==> config.mk <==
export PLATFORM = ihp-sg13g2
export DESIGN_NAME = fifo_rd_arbiter
export DESIGN_NICKNAME = d
export VERILOG_FILES = /design/src/rtl/fifo_ctrl_pkg.sv /design/src/rtl/rr_arbiter.sv /design/src/rtl/fifo_rd_arbiter.sv
export SDC_FILE = /design/constraint.sdc
export NUM_CORES = 1
export LEC_CHECK = 0
export BUFFER_PORTS_ARGS = -buffer_cell sg13g2_buf_2
export CAP_MARGIN = 15
export CORE_MARGIN = 24
export CORE_UTILIZATION = 40
export CTS_BUF_LIST = sg13g2_buf_4 sg13g2_buf_8 sg13g2_buf_16
export DETAILED_ROUTE_END_ITERATION = 6
export PLACE_DENSITY = 0.67
export SLEW_MARGIN = 25
export SYNTH_ARGS = -nofsm -noshare
export SYNTH_HDL_FRONTEND = slang
export SYNTH_HIERARCHICAL = 1
export SYNTH_SLANG_ARGS = --single-unit
==> constraint.sdc <==
create_clock -name rd_clk -period 1.25 [get_ports rd_clk]
set_input_delay 0.1875 -clock rd_clk [delete_from_list [all_inputs] [get_ports rd_clk]]
set_output_delay 0.1875 -clock rd_clk [all_outputs]
set_load 0.02 [all_outputs]
==> src/rtl/fifo_ctrl_pkg.sv <==
// Shared definitions for the FIFO read-side control logic.
package fifo_ctrl_pkg;

  // Read scheduler states: wait for work, strobe the FIFO, take the word.
  typedef enum logic [1:0] {
    IDLE    = 2'd0,
    READ    = 2'd1,
    CAPTURE = 2'd2
  } state_t;

  // Width of the per-grant beat counter (BURST_MAX tops out at 15).
  localparam int BEAT_W = 4;

endpackage

==> src/rtl/rr_arbiter.sv <==
// Combinational round-robin select: first set req at or after rr_ptr,
// wrapping modulo NUM_REQ, returned as a one-hot vector.
module rr_arbiter #(
  parameter int NUM_REQ = 4,
  parameter int PTR_W   = $clog2(NUM_REQ)
) (
  input  logic [NUM_REQ-1:0] req,
  input  logic [PTR_W-1:0]   rr_ptr,
  input  logic               enable,
  output logic [NUM_REQ-1:0] grant_next
);

  // One extra bit so rr_ptr + offset can exceed NUM_REQ-1 before the wrap.
  localparam int IW = PTR_W + 1;

  logic [IW-1:0] idx;
  logic          found;

  // Scan from rr_ptr upward and keep only the first hit.
  always_comb begin
    // NOTE: every variable gets a default before the loop so no path infers a latch.
    grant_next = '0;
    found      = 1'b0;
    idx        = '0;
    for (int i = 0; i < NUM_REQ; i++) begin
      idx = {1'b0, rr_ptr} + IW'(i);
      if (idx >= IW'(NUM_REQ)) begin
        idx = idx - IW'(NUM_REQ);
      end
      if (enable && !found && req[idx[PTR_W-1:0]]) begin
        grant_next[idx[PTR_W-1:0]] = 1'b1;
        found                      = 1'b1;
      end
    end
  end

endmodule

==> src/rtl/fifo_rd_arbiter.sv <==
// Read-side scheduler for the async FIFO: shares the read port among
// NUM_REQ consumers round-robin, one word in flight at a time, with each
// grant bounded to BURST_MAX words.
//
// A reset that lands while a word is in flight discards that word; the FIFO
// read pointer has already moved past it, so it is lost by design.
module fifo_rd_arbiter
  import fifo_ctrl_pkg::*;
#(
  parameter int NUM_REQ    = 4,
  parameter int DATA_WIDTH = 8,
  parameter int BURST_MAX  = 4
) (
  input  logic                  rd_clk,
  input  logic                  rd_rst_n,
  input  logic                  fifo_empty,
  input  logic [DATA_WIDTH-1:0] fifo_out,
  output logic                  rd_en,
  input  logic [NUM_REQ-1:0]    req,
  output logic [NUM_REQ-1:0]    grant,
  output logic [DATA_WIDTH-1:0] out_data,
  output logic [NUM_REQ-1:0]    out_valid,
  output logic                  out_last,
  output logic                  busy
);

  localparam int PTR_W = $clog2(NUM_REQ);

  state_t                  state, state_d;
  logic [PTR_W-1:0]        rr_ptr, rr_ptr_d;
  logic [BEAT_W-1:0]       beat_cnt, beat_cnt_d, beat_inc;
  logic                    rd_en_d, out_last_d, busy_d;
  logic [NUM_REQ-1:0]      grant_d, out_valid_d, arb_grant;
  logic [DATA_WIDTH-1:0]   out_data_d;
  logic [PTR_W-1:0]        owner, owner_next;

  rr_arbiter #(
    .NUM_REQ (NUM_REQ),
    .PTR_W   (PTR_W)
  ) u_rr_arbiter (
    .req        (req),
    .rr_ptr     (rr_ptr),
    .enable     ((state == IDLE) && !fifo_empty),
    .grant_next (arb_grant)
  );

  // Encode the one-hot owner to an index and compute the next pointer.
  always_comb begin
    owner = '0;
    for (int i = 0; i < NUM_REQ; i++) begin
      if (grant[i]) begin
        owner = PTR_W'(i);
      end
    end
    owner_next = (owner == PTR_W'(NUM_REQ - 1)) ? '0 : owner + PTR_W'(1);
  end

  assign beat_inc = beat_cnt + BEAT_W'(1);

  // Next-state and next-output decode; every output is registered below.
  always_comb begin
    state_d     = state;
    rr_ptr_d    = rr_ptr;
    beat_cnt_d  = beat_cnt;
    grant_d     = grant;
    busy_d      = busy;
    out_data_d  = out_data;
    rd_en_d     = 1'b0;
    out_valid_d = '0;
    out_last_d  = 1'b0;
    case (state)
      IDLE: begin
        if (|arb_grant) begin
          grant_d    = arb_grant;
          busy_d     = 1'b1;
          beat_cnt_d = '0;
          rd_en_d    = 1'b1;
          state_d    = READ;
        end
      end
      READ: begin
        state_d = CAPTURE;
      end
      CAPTURE: begin
        out_data_d  = fifo_out;
        out_valid_d = grant;
        beat_cnt_d  = beat_inc;
        // The empty flag already reflects the read just completed.
        if ((beat_inc < BEAT_W'(BURST_MAX)) && |(req & grant) && !fifo_empty) begin
          rd_en_d = 1'b1;
          state_d = READ;
        end else begin
          grant_d    = '0;
          busy_d     = 1'b0;
          rr_ptr_d   = owner_next;
          out_last_d = 1'b1;
          state_d    = IDLE;
        end
      end
      default: begin
        state_d = IDLE;
      end
    endcase
  end

  // State and registered outputs.
  always_ff @(posedge rd_clk or negedge rd_rst_n) begin
    if (!rd_rst_n) begin
      state     <= IDLE;
      rr_ptr    <= '0;
      beat_cnt  <= '0;
      rd_en     <= 1'b0;
      grant     <= '0;
      out_data  <= '0;
      out_valid <= '0;
      out_last  <= 1'b0;
      busy      <= 1'b0;
    end else begin
      // NOTE: non-blocking so every register samples the pre-edge values.
      state     <= state_d;
      rr_ptr    <= rr_ptr_d;
      beat_cnt  <= beat_cnt_d;
      rd_en     <= rd_en_d;
      grant     <= grant_d;
      out_data  <= out_data_d;
      out_valid <= out_valid_d;
      out_last  <= out_last_d;
      busy      <= busy_d;
    end
  end

endmodule

==> results.ini, run 1 <==
[global_routing]
grt_max_degree = 9
grt_first_pass_wirelength_mm = 7.920
grt_pass1_vias = 1236
antenna_found_initial = 0
track_usage_pct = 4.555
gr-total-overflow = 0

[routing]
detail-route-antenna-nets = 0
dr.pass1.iters = 4
vias = 1271
drcViolationCount = 0
viasPerCell = 6.052
wl_mm = 5.194
first_iter_violations = 94
wl_per_cell_um = 24.73

[power_and_ir_drop]
leakage_uw = 0.1916
p_per_area_nw_per_um2 = 1117
pwr-share-clk_pct = 9.2
p_sw_share_pct = 30.03
p_sw_uw = 1048
ir_drop_mv = 5.577
intPower_uw = 2442
power_frac_seq_pct = 51.5
p_comb_share_pct = 39.3

[clock_network]
htreeDepth = 2
clock-sinks = 27
numCtsBuffers = 5
cts_tree = done
clockRootBuffer = buf_4
clockBufferDepth = 2
clk_pin_slew_ps = 50
insertion_delay_ps = 200
holdBufCountCts = 0

[timing]
hold_viol = 0
layout_setup_ws_ps = -86.84
slew_violations = 0
drv_fanout = 0
rsz0062_at_grt = true
max_freq_mhz = 748.0
setup_viol = 5
hold_ws_ps = 185.2
worstMarginPinSlew_ps = 226.7
min_period_ps = 1337
max-slew-margin-rel_pct = 90.96
timing.final.crit_share_pct = 106.9
fin_skew_ps = 4.463
finalSetupTns_ps = -356.1

[floorplan]
tapCellCount = 0
die_w_um = 126.3
initial_utilization_pct = 41.47
coreArea_um2 = 5915
io_pins = 34
die_y_um = 126.3
num_rows = 20
die_area_um2 = 15950

[synth]
synthSimpleGateAreaFrac_pct = 19.01
synth_xor_area_share_pct = 0.5918
netlist_area_um2 = 2453
synth_compound_area_share_pct = 15.81
synth.mux.area_fraction_pct = 6.732
synth.distinct_cells = 26
syn-num-nets = 154
syn_area_per_cell_um2 = 17.65
synth_warnings = 4
ys_ff_latch = 27
synthCells = 139
synth.yosys.seq_area_share_pct = 53.93
synth_comb_area_leader = simple AND/OR/NAND/NOR gates

[layout]
layout_common_cells = buf_2, buf_1, dfrbpq_1
synthToLayoutAreaGrowth_pct = 27.37
fin_util_pct = 52.82
final.fill_count = 344
diodes = 0
layout_commonest_cell = buf_2
nets = 226
final_layout_size_suffix_gt1_share_pct = 26.67
final_area_um2 = 3124

[setup_path]
crit_start = rr_ptr[1]$_DFFE_PN0P_
cp.arrival_ps = 1420
crit_path_max_fanout = 5
crit_chain = buf_1, a221oi_1, nor3_1, or4_1, and2_2, nor4_2, a21o_1
critPathRequiredTime_ps = 1330
reg2reg_from = rr_ptr[1]$_DFFE_PN0P_
crit_buf_inv = 1
crit_type = reg -> reg
cp-end-kind = register
max_stage_delay_ps = 230
critPathSlowestCell = dfrbpq_2
crit_family = simple AND/OR/NAND/NOR gates
cp-start-kind = register

[placement]
place_worst_setup_slack_ps = -107.7
gp_congestion = 0.5680
post-dp-hpwl_mm = 4.002
io_buffers = 33
placed_area_um2 = 2928

[flow_run]
max-cap-violations = 0

[hold_path]
min_from = fifo_out[6]
holdCritPathClass = in -> reg

[outcome]
violations = negative setup slack
status = complete, but fails checks

-- repair_timing --
| action | CTS | global route |
|---|---|---|
| resized for setup | 8 | 2 |
| pin swaps | 10 | 4 |
| setup endpoints to repair | 8 | 11 |
| endpoints found under the hold margin | 0 | 0 |
| setup buffers | 6 | 2 |
-- routing by layer --
layer	track usage, %	routed length [um]
Metal3	6.631	2225
Metal4	0	138
Metal2	12.28	2830
Metal5	0	0
-- area by class of cell --
type                       instances  area [um2]  share of cell area (%)
sequential                        27        1326                   42.45
multi-input combinational         99        1056                   33.80
timing repair buffer              68       609.6                   19.51
clock buffer                       5       72.58                   2.323
inverter                          10       54.43                   1.742
clock inverter                     1       5.443                  0.1742
-- through the flow --
step                      total power, uW  cells
after floorplan                      2583    139
after global placement               3022    196
after detailed placement             3063    196
after CTS                            3486    208
after global routing                 3701    210
final                                3490    210
-- kinds of logic after synthesis --
group | count (synthesis)
and+or+nand+nor | 51
AOI/OAI and AO/OA | 38
DFF | 27
buffers and inverters | 13
muxes | 9
xor gates and xnor gates | 1
-- cell usage after synthesis (all sizes together) --
| library cell | count | area share (%) |
|---|---|---|
| nor2b | 2 | 0.74 |
| dfrbpq | 27 | 54 |
| nand4 | 3 | 1.3 |
| a21oi | 4 | 1.5 |
| nand2 | 9 | 2.7 |
| or4 | 1 | 0.59 |
| a22oi | 11 | 4.9 |
| and2 | 8 | 3.0 |
| inv | 10 | 2.2 |
| a21o | 5 | 2.6 |
| a221oi | 1 | 0.59 |
| xnor2 | 1 | 0.59 |
| buf | 3 | 1.7 |
| o21ai | 17 | 6.3 |
| or2 | 1 | 0.37 |
| nor4 | 1 | 0.89 |
| nand2b | 6 | 2.4 |
| nor2 | 8 | 2.5 |
| nand3 | 6 | 2.2 |
| mux2 | 9 | 6.7 |
| nor3 | 6 | 2.2 |
-- power groups by stage --
stage	clock [uW]	combinational (uW)	sequential, uW
floorplan	0	634	1950
detailed placement	0	1260	1810
CTS	330	1360	1800
global placement	0	1230	1800
finish	322	1370	1800
global route	365	1500	1830
-- final timing paths --
| kind | to | slack [ps] | cells after the start |
|---|---|---|---|
| setup / recovery | grant[3]$_DFFE_PN0P_ | -90 | 7 |
| hold / removal | out_data[6]$_DFFE_PN0P_ | 190 | 2 |
| setup reg to reg | grant[3]$_DFFE_PN0P_ | -90 | 7 |
| hold reg to reg | busy$_DFFE_PN0P_ | 290 | 2 |
| max in group asynchronous | beat_cnt[0]$_DFFE_PN0P_ | 740 | 2 |
| min in group asynchronous | out_data[3]$_DFFE_PN0P_ | 210 | 1 |
-- worst register-to-register path: cells and delay by family (launching register included) --
family | cells | stage delay, ps
buffers and inverters | 1 | 90
AOI/OAI and AO/OA | 2 | 310
and+or+nand+nor | 4 | 590
DFF | 1 | 230
-- flip-flops by register name, summed over array words and instances (netlist names) --
signal,count
beat_cnt,4
rd_en,1
state,2
grant,4
out_valid,4
out_last,1
out_data,8
rr_ptr,2
busy,1
(Power assumes the default switching activity.)
==> run 2: changes to the inputs <==
--- a/config.mk
+++ b/config.mk
@@ -8,10 +8,10 @@
 export BUFFER_PORTS_ARGS = -buffer_cell sg13g2_buf_2
 export CAP_MARGIN = 15
 export CORE_MARGIN = 24
-export CORE_UTILIZATION = 40
+export CORE_UTILIZATION = 38
 export CTS_BUF_LIST = sg13g2_buf_4 sg13g2_buf_8 sg13g2_buf_16
 export DETAILED_ROUTE_END_ITERATION = 6
-export PLACE_DENSITY = 0.67
+export PLACE_DENSITY = 0.64
 export SLEW_MARGIN = 25
 export SYNTH_ARGS = -nofsm -noshare
 export SYNTH_HDL_FRONTEND = slang
==> run 2 against run 1 <==
Sequential share of layout area is 0.22 points lower; the flow still finishes with violations (negative setup slack); via count is 5.0% higher; combinational power hardly changed; hold slack better by 0.60 ps; critical path type unchanged; largest cell class unchanged; clock-buffer cell count stayed put; clock power is 1% higher; sequential cell count stayed put; cell count is 2.9% higher; global-route usage is 0.11 points lower.
==> results.ini, run 2 (synthesis results as in run 1) <==
[power_and_ir_drop]
intPower_uw = 2404
pwr-share-clk_pct = 9.4
p_comb_share_pct = 38.5
power_frac_seq_pct = 52.1
p_sw_uw = 1075
leakage_uw = 0.1995
p_sw_share_pct = 30.89
p_per_area_nw_per_um2 = 1108
ir_drop_mv = 7.344
finalPower_uw = 3480

[clock_network]
htreeDepth = 2
clk_pin_slew_ps = 50
holdBufCountCts = 0
cts_tree = done
numCtsBuffers = 5
insertion_delay_ps = 190
clockBufferDepth = 2
clockRootBuffer = buf_4
clock-sinks = 27

[layout]
nets = 232
largest_reg_flops = 8
layout_commonest_cell = buf_2
diodes = 0
layout_common_cells = buf_2, buf_1, dfrbpq_1
fin_util_pct = 51.83
final_layout_size_suffix_gt1_share_pct = 27.78
top_register = out_data
synthToLayoutAreaGrowth_pct = 28.03

[routing]
dr_wl_metal4_um = 372
first_iter_violations = 72
wl_metal2_mm = 2.848
drcViolationCount = 0
dr.pass1.iters = 4
routed.top_layer = Metal4
wl_mm = 5.527
detail-route-antenna-nets = 0
wl_per_cell_um = 25.59
dr_wl_metal3_mm = 2.305
viasPerCell = 6.181
vias = 1335

[floorplan]
num_rows = 20
die_area_um2 = 16470
initial_utilization_pct = 40.48
die_w_um = 128.3
tapCellCount = 0
io_pins = 34
die_y_um = 128.3
coreArea_um2 = 6060

[placement]
place_worst_setup_slack_ps = -94.27
post-dp-hpwl_mm = 4.198
io_buffers = 33
gp_congestion = 0.5280

[outcome]
violations = negative setup slack
status = complete, but fails checks

[flow_run]
max-cap-violations = 0

[hold_path]
min_from = fifo_out[6]
min_to = out_data[6]$_DFFE_PN0P_
hold_depth = 2
holdCritPathClass = in -> reg

[setup_path]
rr_endpoint = beat_cnt[0]$_DFFE_PN0P_
critPathSlowestCell = or4_1
r2r_setup_slack_ps = -90
critPathRequiredTime_ps = 1310
crit_type = reg -> reg
crit_chain = buf_2, nand2b_1, a21oi_2, nor3_2, or4_1, buf_1, o21ai_1, buf_2, nand2_2, o21ai_1
crit_path_max_fanout = 7
max_stage_delay_ps = 230
crit_buf_inv = 3
rr_worst_depth = 10
cp-end-kind = register
reg2reg_from = rr_ptr[1]$_DFFE_PN0P_
cp-start-kind = register
crit_family = simple AND/OR/NAND/NOR gates
cp.arrival_ps = 1400

[global_routing]
antenna_found_initial = 0
gr-total-overflow = 0
track_usage_pct = 4.443
grt_first_pass_wirelength_mm = 8.071
grt_max_degree = 9
grt_pass1_vias = 1232

[timing]
slew_violations = 0
layout_setup_ws_ps = -93.18
fin_skew_ps = 4.571
max_freq_mhz = 744.5
hold_ws_ps = 185.8
rsz0062_at_grt = true
min_period_ps = 1343
worstMarginPinSlew_ps = 223.3
setup_viol = 8
hold_viol = 0
timing.final.crit_share_pct = 107.5
max-slew-margin-rel_pct = 91.10
drv_fanout = 0

==> run 2: how the worst max path moves through the flow <==
stage / end / slack, ps / cells past startpoint / startpoint
4_1_cts: grant[3]$_DFFE_PN0P_ / -40 / 7 / rr_ptr[0]$_DFFE_PN0P_
6_report: beat_cnt[0]$_DFFE_PN0P_ / -90 / 10 / rr_ptr[1]$_DFFE_PN0P_
5_1_grt: beat_cnt[0]$_DFFE_PN0P_ / -170 / 10 / rr_ptr[1]$_DFFE_PN0P_
2_1_floorplan: grant[3]$_DFFE_PN0P_ / 20 / 8 / rr_ptr[1]$_DFFE_PN0P_
3_3_place_gp: grant[1]$_DFFE_PN0P_ / -30 / 8 / req[0]
3_5_place_dp: grant[0]$_DFFE_PN0P_ / -90 / 8 / req[0]
==> run 2: cell type report <==
cell class | instances | area (um2)
inverters | 10 | 56.25
clock buffers | 5 | 72.58
repair buffers | 74 | 609.6
flip-flops and latches | 27 | 1326
fillers | 346 | 2919
multi-input cells | 99 | 1071
clock inverters | 1 | 5.443
==> run 2: routing by layer <==
metal / vias to the layer above / GRT usage, %
Metal1: 672 / -
Metal2: 592 / 11.69
Metal3: 71 / 6.587
Metal4: 0 / 0.1146
Metal5: - / 0
==> run 2: per-stage QoR <==
| step | TNS, ps | instances | area, um2 |
|---|---|---|---|
| after detailed placement | -608.7 | 200 | 2939 |
| final | -656.9 | 216 | 3141 |
| after global placement | -161.7 | 200 | 2939 |
| after CTS | -153.5 | 212 | 3086 |
| after global routing | -1250 | 216 | 3141 |
| after floorplan | 0 | 139 | 2453 |
==> run 2: repair_timing <==
| action | in CTS | in global routing |
|---|---|---|
| setup buffers | 6 | 5 |
| setup endpoints to repair | 8 | 9 |
| pin swaps | 9 | 14 |
| resized for setup | 7 | 7 |
==> run 2: power groups by stage <==
stage                     logic [uW]  registers [uW]  clock network, uW
after detailed placement        1230            1820                  0
after global placement          1210            1810                  0
after global routing            1450            1850                372
final                           1340            1810                326
after floorplan                  634            1950                  0
after CTS                       1280            1810                340
==> run 3: changes to the inputs <==
--- a/config.mk
+++ b/config.mk
@@ -12,6 +12,7 @@
 export CTS_BUF_LIST = sg13g2_buf_4 sg13g2_buf_8 sg13g2_buf_16
 export DETAILED_ROUTE_END_ITERATION = 6
 export PLACE_DENSITY = 0.64
+export REMOVE_ABC_BUFFERS = 1
 export SLEW_MARGIN = 25
 export SYNTH_ARGS = -nofsm -noshare
 export SYNTH_HDL_FRONTEND = slang
==> run 3 against run 2 <==
The run still ends with negative setup slack unresolved; sequential share of layout area is 1.3 points higher; clock-buffer cell count stayed put; clock skew hardly changed; first-iteration DRC count is 4.2% lower; critical endpoint is now grant[2]$_DFFE_PN0P_; largest cell class unchanged.
==> results.ini, run 3 (synthesis results as in run 1) <==
[outcome]
status = complete, but fails checks
violations = negative setup slack

[hold_path]
holdCritPathClass = in -> reg
hold_depth = 2
min_from = fifo_out[5]
min_to = out_data[5]$_DFFE_PN0P_

[floorplan]
die_area_um2 = 16470
num_rows = 20
tapCellCount = 0
die_w_um = 128.3
coreArea_um2 = 6060
io_pins = 34
die_y_um = 128.3
initial_utilization_pct = 40.48

[layout]
fin_util_pct = 50.27
multi_input_area_um2 = 1058
final_layout_size_suffix_gt1_share_pct = 25.24
seq_area_um2 = 1326
layout_commonest_cell = buf_2
top_register = out_data
nets = 222
layout_common_cells = buf_2, buf_1, dfrbpq_1
final.fill_count = 363
largest_reg_flops = 8
synthToLayoutAreaGrowth_pct = 24.19
diodes = 0

[setup_path]
rr_worst_depth = 8
reg2reg_from = rr_ptr[0]$_DFFE_PN0P_
rr_endpoint = grant[2]$_DFFE_PN0P_
critPathRequiredTime_ps = 1330
crit_path_max_fanout = 4
crit_type = reg -> reg
r2r_setup_slack_ps = -60
cp.arrival_ps = 1390
cp-end-kind = register
cp-start-kind = register

[clock_network]
clock-sinks = 27
insertion_delay_ps = 190
clk_pin_slew_ps = 50
clockRootBuffer = buf_4
cts_tree = done
htreeDepth = 2
clockBufferDepth = 2
numCtsBuffers = 5

[timing]
max-slew-margin-rel_pct = 91.51
slew_violations = 0
min_period_ps = 1314
drv_fanout = 0
fin_skew_ps = 4.204
timing.final.crit_share_pct = 105.1
layout_setup_ws_ps = -63.93
setup_viol = 8
hold_viol = 0
max_freq_mhz = 761.1
hold_ws_ps = 187.7
worstMarginPinSlew_ps = 212.8
rsz0062_at_grt = true

[routing]
viasPerCell = 6.262
first_iter_violations = 69
drcViolationCount = 0
dr.pass1.iters = 4
vias = 1290
wl_per_cell_um = 24.68
wl_mm = 5.085
detail-route-antenna-nets = 0

[placement]
io_buffers = 33
gp_congestion = 0.5242
post-dp-hpwl_mm = 4.086
place_worst_setup_slack_ps = -130.9

[global_routing]
gr-total-overflow = 0
grt_first_pass_wirelength_mm = 8.028
grt_max_degree = 9
track_usage_pct = 4.412
grt_pass1_vias = 1324
antenna_found_initial = 0

[flow_run]
max-cap-violations = 0

[power_and_ir_drop]
finalPower_uw = 3405
ir_drop_mv = 5.351
leakage_uw = 0.2032
p_per_area_nw_per_um2 = 1118

run 3: cell types whose count changed in the layout (fill, tap and decap cells not counted):
cell	change
nor2b_1	+1
inv_1	+1
nor3_2	+1
nor2b_2	-1
a21oi_1	+3
buf_2	-4
nor3_1	-1
buf_1	-6
a21oi_2	-3
inv_2	-1
run 3: stage by stage:
stage / instance area, um2 / setup TNS [ps] / std cells
finish: 3046 / -394.5 / 206
global route: 3046 / -852.4 / 206
CTS: 3016 / -296.9 / 204
detailed placement: 2896 / -814.8 / 194
global placement: 2896 / -151.9 / 194
floorplan: 2411 / 0 / 136
run 3: how the worst max path moves through the flow:
stage | start | to | slack (ps) | cells past startpoint
after floorplan | rr_ptr[1]$_DFFE_PN0P_ | grant[3]$_DFFE_PN0P_ | 20 | 7
after global placement | req[0] | grant[3]$_DFFE_PN0P_ | -40 | 8
after detailed placement | req[0] | grant[3]$_DFFE_PN0P_ | -130 | 8
after CTS | rr_ptr[0]$_DFFE_PN0P_ | grant[3]$_DFFE_PN0P_ | -80 | 7
after global routing | state[0]$_DFFE_PN0P_ | grant[2]$_DFFE_PN0P_ | -130 | 9
final | rr_ptr[0]$_DFFE_PN0P_ | grant[2]$_DFFE_PN0P_ | -60 | 8
run 3: area by class of cell:
cell class                      instances  share of cell area (%)
Clock buffer                            5                   2.382
Sequential cell                        27                   43.54
Clock inverter                          1                  0.1787
Timing Repair Buffer                   64                   17.39
Multi-Input combinational cell         99                   34.72
Inverter                               10                   1.787
run 3: report_power, final:
group / total (uW) / internal [uW] / switching [uW]
clock network: 328 / 150 / 177
logic: 1280 / 580 / 696
registers: 1800 / 1650 / 157
run 3: worst max-delay path, cell delays in order, from the launching register on:
cell	delay [ps]
dfrbpq_2	210
nand2b_1	100
a221oi_1	210
nor3_2	70
or4_1	180
and2_2	110
buf_1	100
o21ai_1	120
a21o_1	90
run 3: routing by layer:
metal / up-vias / wire [um] / GRT usage, %
Metal5: - / 0 / 0
Metal4: 0 / 222 / 0
Metal3: 46 / 2512 / 7.425
Metal2: 591 / 2350 / 10.57
Metal1: 653 / - / -
run 3: repair_timing:
action                     in CTS  in global routing
hold buffers                    0                  0
setup endpoints to repair       8                 11
pin swaps                       6                  4
gates resized for setup         3                  3
setup buffers                   4                  2
